`src/rtl/contador_pkg.sv`:
```
// contador_pkg: shared direction constants and the priority-action encoding for contador_universal
package contador_pkg;

    localparam logic DIR_UP   = 1'b1;
    localparam logic DIR_DOWN = 1'b0;

    localparam logic [1:0] HOLD = 2'd0;
    localparam logic [1:0] CLR  = 2'd1;
    localparam logic [1:0] LOAD = 2'd2;
    localparam logic [1:0] CNT  = 2'd3;

    function automatic logic [1:0] pick_action(input logic sclr, input logic load, input logic en);
        return sclr ? CLR : load ? LOAD : en ? CNT : HOLD;
    endfunction

endpackage

```
`src/rtl/contador_universal.sv`:
```
// contador_universal: cascadable up/down modulo counter with sync clear, parallel load and terminal count.
// Define CONTADOR_UNIVERSAL_SAT_EN to saturate at the range ends instead of wrapping.
module contador_universal
    import contador_pkg::*;
#(
    parameter int               WIDTH   = 4,
    parameter logic [WIDTH-1:0] MOD_MAX = {WIDTH{1'b1}}
) (
    input  logic             clock,
    input  logic             clear,
    input  logic             sclr,
    input  logic             load,
    input  logic [WIDTH-1:0] DATA,
    input  logic             enp,
    input  logic             ent,
    input  logic             up,
    output logic [WIDTH-1:0] Q,
    output logic             tc,
    output logic             wrap
);

    logic [1:0]       action;
    logic             hit;
    logic             wrap_evt;
    logic [WIDTH-1:0] q_step;
    logic [WIDTH-1:0] q_next;

    // hit marks the range end in the current direction; Q above MOD_MAX counts as the top
    always_comb begin
        action = pick_action(sclr, load, enp & ent);
        hit    = (up == DIR_UP) ? (Q >= MOD_MAX) : (Q == '0);
`ifdef CONTADOR_UNIVERSAL_SAT_EN
        q_step   = hit ? Q : (up == DIR_UP) ? Q + 1'b1 : Q - 1'b1;
        wrap_evt = 1'b0;
`else
        q_step   = (up == DIR_UP) ? (hit ? '0 : Q + 1'b1) : (hit ? MOD_MAX : Q - 1'b1);
        wrap_evt = (action == CNT) & hit;
`endif
        q_next = (action == CLR) ? '0 : (action == LOAD) ? DATA : (action == CNT) ? q_step : Q;
    end

    assign tc = ent & hit;

    always_ff @(posedge clock or posedge clear) begin
        if (clear) begin
            Q    <= '0;
            wrap <= 1'b0;
        end else begin
            Q    <= q_next;
            wrap <= wrap_evt;
        end
    end

endmodule

```
`config.mk`:
```
export PLATFORM = asap7
export DESIGN_NAME = contador_universal
export DESIGN_NICKNAME = d
export VERILOG_FILES = /design/src/rtl/contador_pkg.sv /design/src/rtl/contador_universal.sv
export SDC_FILE = /design/constraint.sdc
export NUM_CORES = 1
export LEC_CHECK = 0
export ABC_CLOCK_PERIOD_IN_PS = 420
export BUFFER_PORTS_ARGS = -buffer_cell BUFx3_ASAP7_75t_R
export CAP_MARGIN = 25
export CORE_AREA = 1 1 5.1 5.3
export CORNER = BC
export CTS_CLUSTER_DIAMETER = 20
export DETAILED_ROUTE_END_ITERATION = 8
export DIE_AREA = 0 0 6.1 6.3
export GPL_ROUTABILITY_DRIVEN = 0
export PLACE_DENSITY = 0.7
export SETUP_SLACK_MARGIN = 50.0
export SYNTH_ARGS = -nofsm -noshare
export SYNTH_HDL_FRONTEND = slang
export SYNTH_SLANG_ARGS = --single-unit
```
`constraint.sdc`:
```
# times in ps, capacitances in fF
create_clock -name clock -period 420 [get_ports clock]
set_input_delay 63 -clock clock [delete_from_list [all_inputs] [get_ports clock]]
set_output_delay 63 -clock clock [all_outputs]
set_load 2 [all_outputs]
```
==> impl_metrics.json, run 1 <==
{
  "grt_remaining_overflow": 0,
  "finalMaxSlewViolations": 0,
  "design.portCount": 17,
  "worstPathMaxFanout": 4,
  "timing.fmax_mhz": 4194,
  "power_frac_clock_pct": 37.3,
  "vias_in_the_first_global_route": 484,
  "route.final.wire_length_um": 106,
  "power_report.internal_total_uw": 36.18,
  "layout-drive-gt1-share_pct": 53.73,
  "gr-usage-all-layers_pct": 3.913,
  "synth_cell_types": 24,
  "maxSlewHeadroom_pct": 83.84,
  "actual_slew_at_the_worst_max_slew_pin_ps": 51.72,
  "clkSlewWorstSetupHoldPaths_ps": 9,
  "final_util_pct": 50.22,
  "synth_comb_area_leader": "simple AND/OR/NAND/NOR gates",
  "worstHoldPathType": "primary input to async pin",
  "synth-compound-area-share_pct": 15.12,
  "ys_ff_latch": 5,
  "synth-xor-area-share_pct": 9.019,
  "fp.dieArea_um2": 38.43,
  "timing.critical_path.required_ps": 357,
  "yosysSeqAreaShare_pct": 34.48,
  "worst-setup-path-type": "flop to primary output",
  "critical_path.reg2reg.endpoint": "Q[3]",
  "yosys_warnings": 1,
  "hpwl_after_detailed_placement_um": 93.10,
  "final_common_cell": "BUFx3_ASAP7_75t_R",
  "antenna_violation_net_count_after_detailed_routing": 0,
  "insertion_delay_ps": 26,
  "final_net_count": 79,
  "postCtsResizedCells": 0,
  "core_region_area_um2": 16.40,
  "tritoncts": "done",
  "critPathArrivalTime_ps": 175,
  "numCtsBuffers": 3,
  "synth_area_um2": 5.497,
  "syn_inst": 43,
  "number_of_hold_repair_buffers_added_at_the_cts_stage": 0,
  "leakagePower_uw": 0.004532,
  "peakVddDrop_uv": 1502,
  "synth.avg_cell_area_um2": 0.1278,
  "detailroute.via_count": 473,
  "fin_worst_skew_ps": 1.120,
  "initial_core_util_pct": 33.51,
  "outcome": "finished clean",
  "wl_per_cell_um": 1.093,
  "detailedRoute.firstIterationViolations": 7,
  "rows": 15,
  "finalSetupViolations": 0,
  "antenna_cells": 0,
  "r2r.worst_path.cells": 5,
  "net-switching-power_uw": 16.89,
  "die_boundary_height_um": 6.300,
  "cap_violations": 0,
  "powerDensity_nw_per_um2": 6443,
  "timing.critical_path.from_type": "flop",
  "ctsRootBufferMaster": "BUFx2_ASAP7_75t_R",
  "first_pass_grt_wire_length_um": 183,
  "combinational_cell_fraction_of_total_power_pct": 33.7,
  "routed_via_density": 4.876,
  "fin_crit_ps": 238.5,
  "end_kind": "primary output",
  "basic_gate_share_of_the_synthesized_area_counting_and_or_nand_and_nor_cells_pct": 29.97,
  "fin_area_um2": 8.238,
  "numClockSinks": 5,
  "htree_num_levels": 1,
  "grt_setup_unrepaired": "no",
  "die-width_um": 6.100,
  "layout.cells.most_common_list": "BUFx3_ASAP7_75t_R (16), DFFASRHQNx1_ASAP7_75t_R (5), TIEHIx1_ASAP7_75t_R (5), INVx1_ASAP7_75t_R (5)",
  "port-buffer-count": 16,
  "post_cts.repair.setup_buffers": 0,
  "nFillCells": 101,
  "timing.final.crit_share_pct": 56.77,
  "detail_route.drc_violations": 0,
  "setup.reg_to_reg.worst_slack_ps": 264,
  "grt_max_degree": 6,
  "cts_max_path_buffers": 2,
  "firstDrtPassIters": 2,
  "rr_startpoint": "Q[1]",
  "finalSetupTns_ps": 0,
  "seqPwrFrac_pct": 29.0,
  "syn2layout_area_growth_pct": 49.86,
  "power.switching_fraction_pct": 31.82,
  "dpl-instance-area_um2": 7.946,
  "synth_adder_area_share_pct": 0,
  "report.final.hold_viol_count": 0
}
==> power by group through the flow <==
stage | Clock, uW | Combinational, uW | Sequential [uW]
detailed placement | 0 | 18.1 | 15.5
CTS | 20.2 | 18.0 | 15.4
floorplan | 0 | 11.6 | 15.4
finish | 19.8 | 17.9 | 15.4
global placement | 0 | 17.9 | 15.6
global route | 21.3 | 18.8 | 15.5
==> cell families (layout without fill, tap and decap cells) <==
logic type | after synthesis | count (layout)
AO/OA/AOI/OAI | 7 | 7
XOR/XNOR | 3 | 3
buffers and inverters | 9 | 29
flip-flops | 5 | 5
other | 1 | 5
AND/OR/NAND/NOR | 18 | 18
==> routing by layer <==
| layer | routed length [um] | global-route usage, % |
|---|---|---|
| M7 | 0 | 0 |
| M6 | 0 | 0 |
| M3 | 47 | 6.103 |
| M2 | 32 | 7.867 |
| M4 | 15 | 2.752 |
| M5 | 10 | 3.047 |
==> worst max path at each step <==
| stage | start | endpoint | cells past startpoint | slack [ps] |
|---|---|---|---|---|
| after floorplan | up | tc | 4 | 223 |
| after global placement | up | tc | 6 | 196 |
| after detailed placement | up | tc | 6 | 196 |
| after CTS | Q[1] | tc | 6 | 181 |
| after global routing | Q[1] | tc | 6 | 175 |
| final | Q[1] | tc | 6 | 182 |
==> area by class of cell <==
class,instances,area (um^2),area share [%]
clock buffer,4,0.2916,3.540
inverter,9,0.5832,7.080
multi-input combinational,28,2.974,36.11
sequential,5,1.895,23.01
tap,30,0.8748,10.62
tie,5,0.2187,2.655
timing repair buffer,16,1.400,16.99
==> synthesized netlist by cell type <==
cell | number | area share [%]
TIEHIx1_ASAP7_75t_R | 1 | 0.80
INVx1_ASAP7_75t_R | 5 | 4.0
OR3x2_ASAP7_75t_R | 1 | 1.9
INVx2_ASAP7_75t_R | 1 | 1.1
NOR2x1_ASAP7_75t_R | 1 | 1.6
OA211x2_ASAP7_75t_R | 1 | 2.1
AO21x1_ASAP7_75t_R | 1 | 1.6
AO32x1_ASAP7_75t_R | 1 | 2.1
NAND2x1_ASAP7_75t_R | 2 | 3.2
OR4x1_ASAP7_75t_R | 2 | 3.7
INVx4_ASAP7_75t_R | 1 | 1.6
OR3x1_ASAP7_75t_R | 1 | 1.6
DFFASRHQNx1_ASAP7_75t_R | 5 | 34
AO21x2_ASAP7_75t_R | 1 | 1.9
XNOR2x2_ASAP7_75t_R | 2 | 5.8
AND3x1_ASAP7_75t_R | 3 | 4.8
INVx8_ASAP7_75t_R | 1 | 2.7
OR2x2_ASAP7_75t_R | 3 | 4.8
AND5x1_ASAP7_75t_R | 1 | 2.1
OAI21x1_ASAP7_75t_R | 1 | 2.1
INVx3_ASAP7_75t_R | 1 | 1.3
XNOR2x1_ASAP7_75t_R | 1 | 3.2
AO221x1_ASAP7_75t_R | 2 | 5.3
AND2x2_ASAP7_75t_R | 4 | 6.4
==> state kept, by name, summed over array words and instances, names as in the netlist <==
name and cells:
wrap 1, Q 4
==> through the flow <==
step / hold slack (ps) / cells / power (uW) / worst slack, ps
2_1_floorplan: 58.92 / 47 / 26.99 / 223.4
3_3_place_gp: 59.09 / 93 / 33.55 / 196.1
6_report: 38.30 / 97 / 53.08 / 181.5
4_1_cts: 38.34 / 97 / 53.59 / 180.8
5_1_grt: 38.75 / 97 / 55.62 / 174.9
3_5_place_dp: 59.11 / 93 / 33.60 / 196.1
==> worst max-delay path, cell delays in order, from the launching register on <==
cell and delay [ps]:
DFFASRHQNx1_ASAP7_75t_R 56, INVx4_ASAP7_75t_R 9, OR4x1_ASAP7_75t_R 28, OR2x2_ASAP7_75t_R 19, OAI21x1_ASAP7_75t_R 6, AND2x2_ASAP7_75t_R 18, BUFx3_ASAP7_75t_R 13
Note: power is estimated with default switching activity, not from simulation.
==> inputs of run 2 (changes only) <==
--- a/config.mk
+++ b/config.mk
@@ -5,7 +5,7 @@
 export SDC_FILE = /design/constraint.sdc
 export NUM_CORES = 1
 export LEC_CHECK = 0
-export ABC_CLOCK_PERIOD_IN_PS = 420
+export ABC_CLOCK_PERIOD_IN_PS = 213
 export BUFFER_PORTS_ARGS = -buffer_cell BUFx3_ASAP7_75t_R
 export CAP_MARGIN = 25
 export CORE_AREA = 1 1 5.1 5.3
@@ -14,7 +14,7 @@
 export DETAILED_ROUTE_END_ITERATION = 8
 export DIE_AREA = 0 0 6.1 6.3
 export GPL_ROUTABILITY_DRIVEN = 0
-export PLACE_DENSITY = 0.7
+export PLACE_DENSITY = 0.72
 export SETUP_SLACK_MARGIN = 50.0
 export SYNTH_ARGS = -nofsm -noshare
 export SYNTH_HDL_FRONTEND = slang
==> constraint.sdc (replaced) <==
# times in ps, capacitances in fF
create_clock -name clock -period 213 [get_ports clock]
set_input_delay 31.95 -clock clock [delete_from_list [all_inputs] [get_ports clock]]
set_output_delay 31.95 -clock clock [all_outputs]
set_load 2 [all_outputs]
==> impl_metrics.json, run 2 (synthesized netlist as in run 1, its figures left out) <==
{
  "dpl-instance-area_um2": 7.946,
  "grt_remaining_overflow": 0,
  "finalSetupViolations": 0,
  "antenna_violation_net_count_after_detailed_routing": 0,
  "worst-setup-path-type": "flop to primary output",
  "route.final.wire_length_um": 119,
  "vias_in_the_first_global_route": 479,
  "timing.fmax_mhz": 4923,
  "maxSlewHeadroom_pct": 84.59,
  "gr-usage-all-layers_pct": 4.451,
  "combinational_cell_fraction_of_total_power_pct": 35.3,
  "finalMaxSlewViolations": 0,
  "actual_slew_at_the_worst_max_slew_pin_ps": 49.32,
  "outcome": "finished clean",
  "cap_violations": 0,
  "firstDrtPassIters": 2,
  "seqPwrFrac_pct": 27.6,
  "core_region_area_um2": 16.40,
  "largest-register": "Q",
  "fp.dieArea_um2": 38.43,
  "die_boundary_height_um": 6.300,
  "r2r.worst_path.cells": 5,
  "power_report.internal_total_uw": 72.67,
  "detailroute.via_count": 471,
  "die-width_um": 6.100,
  "final_cells": 99,
  "fin_crit_ps": 203.1,
  "numClockSinks": 5,
  "worstPathMaxFanout": 3,
  "use_m2_pct": 8.678,
  "postCtsResizedCells": 0,
  "power.switching_fraction_pct": 32.39,
  "detail_route.drc_violations": 0,
  "globalRoute.busiestLayer": "M2",
  "powerDensity_nw_per_um2": 12780,
  "peakVddDrop_uv": 3360,
  "tritoncts": "done",
  "numCtsBuffers": 3,
  "htree_num_levels": 1,
  "wl_per_cell_um": 1.202,
  "hpwl_after_detailed_placement_um": 99.30,
  "end_kind": "primary output",
  "finalSetupTns_ps": 0,
  "final_common_cell": "BUFx3_ASAP7_75t_R",
  "final_net_count": 81,
  "worst_setup_path_startpoint": "Q[1]",
  "timing.critical_path.required_ps": 181,
  "first_pass_grt_wire_length_um": 204,
  "grt_setup_unrepaired": "yes",
  "cts_max_path_buffers": 2,
  "layout.cells.most_common_list": "BUFx3_ASAP7_75t_R (18), DFFASRHQNx1_ASAP7_75t_R (5), TIEHIx1_ASAP7_75t_R (5), INVx1_ASAP7_75t_R (5)",
  "syn2layout_area_growth_pct": 53.04,
  "power_frac_clock_pct": 37.0,
  "worstHoldPathType": "primary input to async pin",
  "rows": 15,
  "port-buffer-count": 16,
  "antenna_cells": 0,
  "detailedRoute.firstIterationViolations": 3,
  "grt_max_degree": 6,
  "largest_registers": "Q: 4 flops, wrap: 1 flops",
  "fin_worst_skew_ps": 1.057,
  "report.final.hold_viol_count": 0,
  "global_route.usage.m4_pct": 4.014,
  "nFillCells": 113,
  "routed_via_density": 4.758,
  "timing.final.crit_share_pct": 95.36,
  "insertion_delay_ps": 26,
  "layout-drive-gt1-share_pct": 55.07,
  "timing.critical_path.from_type": "flop",
  "placed_cells": 93,
  "design.portCount": 17,
  "flip_flop_count_of_the_largest_register_after_layout": 4,
  "leakagePower_uw": 0.004744,
  "rr_startpoint": "Q[1]",
  "m3_usage_pct": 7.323,
  "net-switching-power_uw": 34.81,
  "critPathArrivalTime_ps": 171,
  "final_util_pct": 51.29,
  "ctsRootBufferMaster": "BUFx2_ASAP7_75t_R",
  "fin_area_um2": 8.413,
  "clkSlewWorstSetupHoldPaths_ps": 9,
  "initial_core_util_pct": 33.51
}
[run 2: cell count changes in the layout (fill, tap and decap cells not counted)]
cell / change
BUFx3_ASAP7_75t_R: +2
[run 2: power by group through the flow]
stage	Sequential (uW)	Clock, uW	Combinational [uW]
finish	29.7	39.8	38.0
global route	30.0	42.3	39.6
CTS	29.7	40.8	38.0
detailed placement	30.5	0	35.7
global placement	30.5	0	35.8
floorplan	30.3	0	22.9
[run 2: per-stage QoR]
| step | total power (uW) | hold WS [ps] | setup WS (ps) |
|---|---|---|---|
| after detailed placement | 66.24 | 39.85 | 36.53 |
| after floorplan | 53.23 | 29.74 | 49.98 |
| final | 107.5 | 8.538 | 9.889 |
| after CTS | 108.5 | 8.449 | 10.38 |
| after global routing | 111.8 | 8.645 | 3.534 |
| after global placement | 66.30 | 39.91 | 37.73 |
[run 2: path summary, 6_finish.rpt]
| check | to | slack [ps] |
|---|---|---|
| max in group asynchronous | wrap | 195 |
| min in group clock | Q[2] | 22 |
| setup / recovery | tc | 10 |
| hold / removal | Q[3] | 9 |
| setup reg to reg | Q[3] | 47 |
| hold reg to reg | Q[2] | 59 |
[run 2: worst max-delay path: stages (launching register included)]
cell                     delay, ps
DFFASRHQNx1_ASAP7_75t_R         54
BUFx3_ASAP7_75t_R               21
OR4x1_ASAP7_75t_R               27
OAI21x1_ASAP7_75t_R             12
AND2x2_ASAP7_75t_R              16
BUFx3_ASAP7_75t_R               13
[run 2: layout make-up]
type / count / area [um^2] / area share, %
multi-input combinational: 28 / 2.974 / 35.36
sequential: 5 / 1.895 / 22.53
timing repair buffer: 18 / 1.575 / 18.72
tap: 30 / 0.8748 / 10.40
inverter: 9 / 0.5832 / 6.932
clock buffer: 4 / 0.2916 / 3.466
tie: 5 / 0.2187 / 2.600
[run 2: per-layer routing]
layer	wire (um)	part of all wire, %
M4	15	13
M3	54	45
M6	0	0
M5	8	6.7
M2	41	34
M7	0	0
[run 2: what timing repair did]
action | 4_1_cts | 5_1_grt
hold endpoints to repair | 0 | 0
pin swaps | 2 | 1
endpoints found under the setup margin | 1 | 2
setup buffers | 2 | 0
hold buffers | 0 | 0
==> inputs of run 3 (changes only) <==
--- a/config.mk
+++ b/config.mk
@@ -14,7 +14,7 @@
 export DETAILED_ROUTE_END_ITERATION = 8
 export DIE_AREA = 0 0 6.1 6.3
 export GPL_ROUTABILITY_DRIVEN = 0
-export PLACE_DENSITY = 0.72
+export PLACE_DENSITY_LB_ADDON = 0.3
 export SETUP_SLACK_MARGIN = 50.0
 export SYNTH_ARGS = -nofsm -noshare
 export SYNTH_HDL_FRONTEND = slang
==> impl_metrics.json, run 3 (synthesized netlist as in run 1, its figures left out) <==
{
  "dpl-instance-area_um2": 7.946,
  "detailroute.via_count": 511,
  "timing.final.crit_share_pct": 93.33,
  "powerDensity_nw_per_um2": 12600,
  "firstDrtPassIters": 2,
  "worst-setup-path-type": "flop to primary output",
  "finalSetupTns_ps": 0,
  "ctsRootBufferMaster": "BUFx2_ASAP7_75t_R",
  "design.portCount": 17,
  "initial_core_util_pct": 33.51,
  "timing.critical_path.from_type": "flop",
  "slowest_stage_cell_cp": "DFFASRHQNx1_ASAP7_75t_R",
  "hpwl_after_detailed_placement_um": 105.2,
  "htree_num_levels": 1,
  "insertion_delay_ps": 27,
  "cp_cell_sequence": "INVx3 -> OR4x1 -> OR2x2 -> OAI21x1 -> AND2x2 -> BUFx3",
  "routed_via_density": 4.961,
  "worstPathMaxFanout": 3,
  "grt_remaining_overflow": 0,
  "path_delay_family": "simple AND/OR/NAND/NOR gates",
  "end_kind": "primary output",
  "cap_violations": 0,
  "vias_in_the_first_global_route": 521,
  "grt_max_degree": 6,
  "first_pass_grt_wire_length_um": 216,
  "fin_crit_ps": 198.8,
  "flip_flop_count_of_the_largest_register_after_layout": 4,
  "final_net_count": 85,
  "port-buffer-count": 16,
  "numClockSinks": 5,
  "fin_worst_skew_ps": 1.346,
  "peakVddDrop_uv": 3565,
  "cts_max_path_buffers": 2,
  "fp.dieArea_um2": 38.43,
  "worst-path-buf-inv": 2,
  "layout.cells.most_common_list": "BUFx3_ASAP7_75t_R (21), DFFASRHQNx1_ASAP7_75t_R (5), TIEHIx1_ASAP7_75t_R (5), INVx1_ASAP7_75t_R (5)",
  "detail_route.drc_violations": 0,
  "report.final.hold_viol_count": 0,
  "m3RoutedLength_um": 64,
  "gr-usage-all-layers_pct": 4.797,
  "finalSetupViolations": 0,
  "number_of_hold_repair_buffers_added_at_the_cts_stage": 0,
  "rows": 15,
  "wl_per_cell_um": 1.272,
  "placed_cells": 93,
  "numCtsBuffers": 3,
  "finalMaxSlewViolations": 0,
  "grt_setup_unrepaired": "yes",
  "clkSlewWorstSetupHoldPaths_ps": 9,
  "final_cells": 103,
  "critPathArrivalTime_ps": 167,
  "largest-register": "Q",
  "worstHoldPathType": "primary input to async pin",
  "detailedRoute.firstIterationViolations": 6,
  "fin_area_um2": 8.821,
  "antenna_cells": 0,
  "die_boundary_height_um": 6.300,
  "holdWs_ps": 7.366,
  "core_region_area_um2": 16.40,
  "m4_routed_wirelength_um": 8,
  "tritoncts": "done",
  "largest_registers": "Q: 4 flops, wrap: 1 flops",
  "timing.fmax_mhz": 5030,
  "antenna_violation_net_count_after_detailed_routing": 0,
  "timing.critical_path.required_ps": 181,
  "actual_slew_at_the_worst_max_slew_pin_ps": 51.50,
  "maxSlewHeadroom_pct": 83.91,
  "layout-drive-gt1-share_pct": 57.53,
  "die-width_um": 6.100,
  "syn2layout_area_growth_pct": 60.47,
  "route.final.wire_length_um": 131,
  "leakagePower_uw": 0.005255,
  "cp_slowest_stage_delay_ps": 50,
  "outcome": "finished clean",
  "final_common_cell": "BUFx3_ASAP7_75t_R",
  "wl_m2_um": 46
}
==> run 3: cell types whose count changed in the layout (fill, tap and decap cells not counted) <==
| cell | delta |
|---|---|
| BUFx6f_ASAP7_75t_R | +1 |
| BUFx3_ASAP7_75t_R | +3 |
==> run 3: path summary, 6_finish.rpt <==
check                       end  cells after the start  slack [ps]  startpoint
setup / recovery             tc                      6          14        Q[0]
hold / removal             Q[1]                      2           7       clear
setup reg to reg           Q[2]                      6          49        Q[1]
hold reg to reg            Q[2]                      2          58        Q[2]
max in group asynchronous  Q[0]                      2         195       clear
min in group clock         Q[2]                      2          22     DATA[2]
==> run 3: final cells by class <==
type / count / area (um^2)
fillers: 97 / 7.582
tie cells: 5 / 0.2187
repair buffers: 22 / 1.983
clock buffers: 4 / 0.2916
well taps: 30 / 0.8748
multi-input cells: 28 / 2.974
inverters: 9 / 0.5832
flip-flops and latches: 5 / 1.895
==> run 3: where the power goes <==
part           leakage (uW)  switching (uW)  internal, uW  total (uW)
Clock              0.000174            14.8          24.6        39.4
Combinational       0.00455            17.1          25.0        42.1
Sequential         0.000532            3.43          26.2        29.7
Total               0.00525            35.4          75.8         111
==> run 3: what timing repair did <==
action / CTS / global route
gates resized for setup: 0 / 1
hold endpoints to repair: 0 / 0
setup buffers: 4 / 2
endpoints found under the setup margin: 1 / 3
pin swaps: 0 / 5
==> run 3: through the flow <==
step                      util [%]  power, uW  setup WS (ps)
after floorplan                  -      53.23          49.98
after global placement       48.44      66.30          36.66
after detailed placement     48.44      66.55          34.53
after CTS                    52.36      109.2          12.23
after global routing         53.78      115.8          8.889
final                        53.78      111.1          14.21
==> run 3: worst reg2reg max path, delay by kind of cell (launching register included) <==
| family | cells | stage delay, ps |
|---|---|---|
| AOI/OAI and AO/OA | 1 | 15 |
| buffers and inverters | 2 | 33 |
| DFF | 1 | 50 |
| and+or+nand+nor | 3 | 51 |
==> run 3: layer usage <==
layer  vias up  track usage, %  share of wire [%]
M4          14           1.720                6.1
M6           0               0                  0
M1         197               -                  -
M2         268           9.391                 35
M7           -               0                  0
M3          32           8.299                 49
M5           0           4.461                8.4
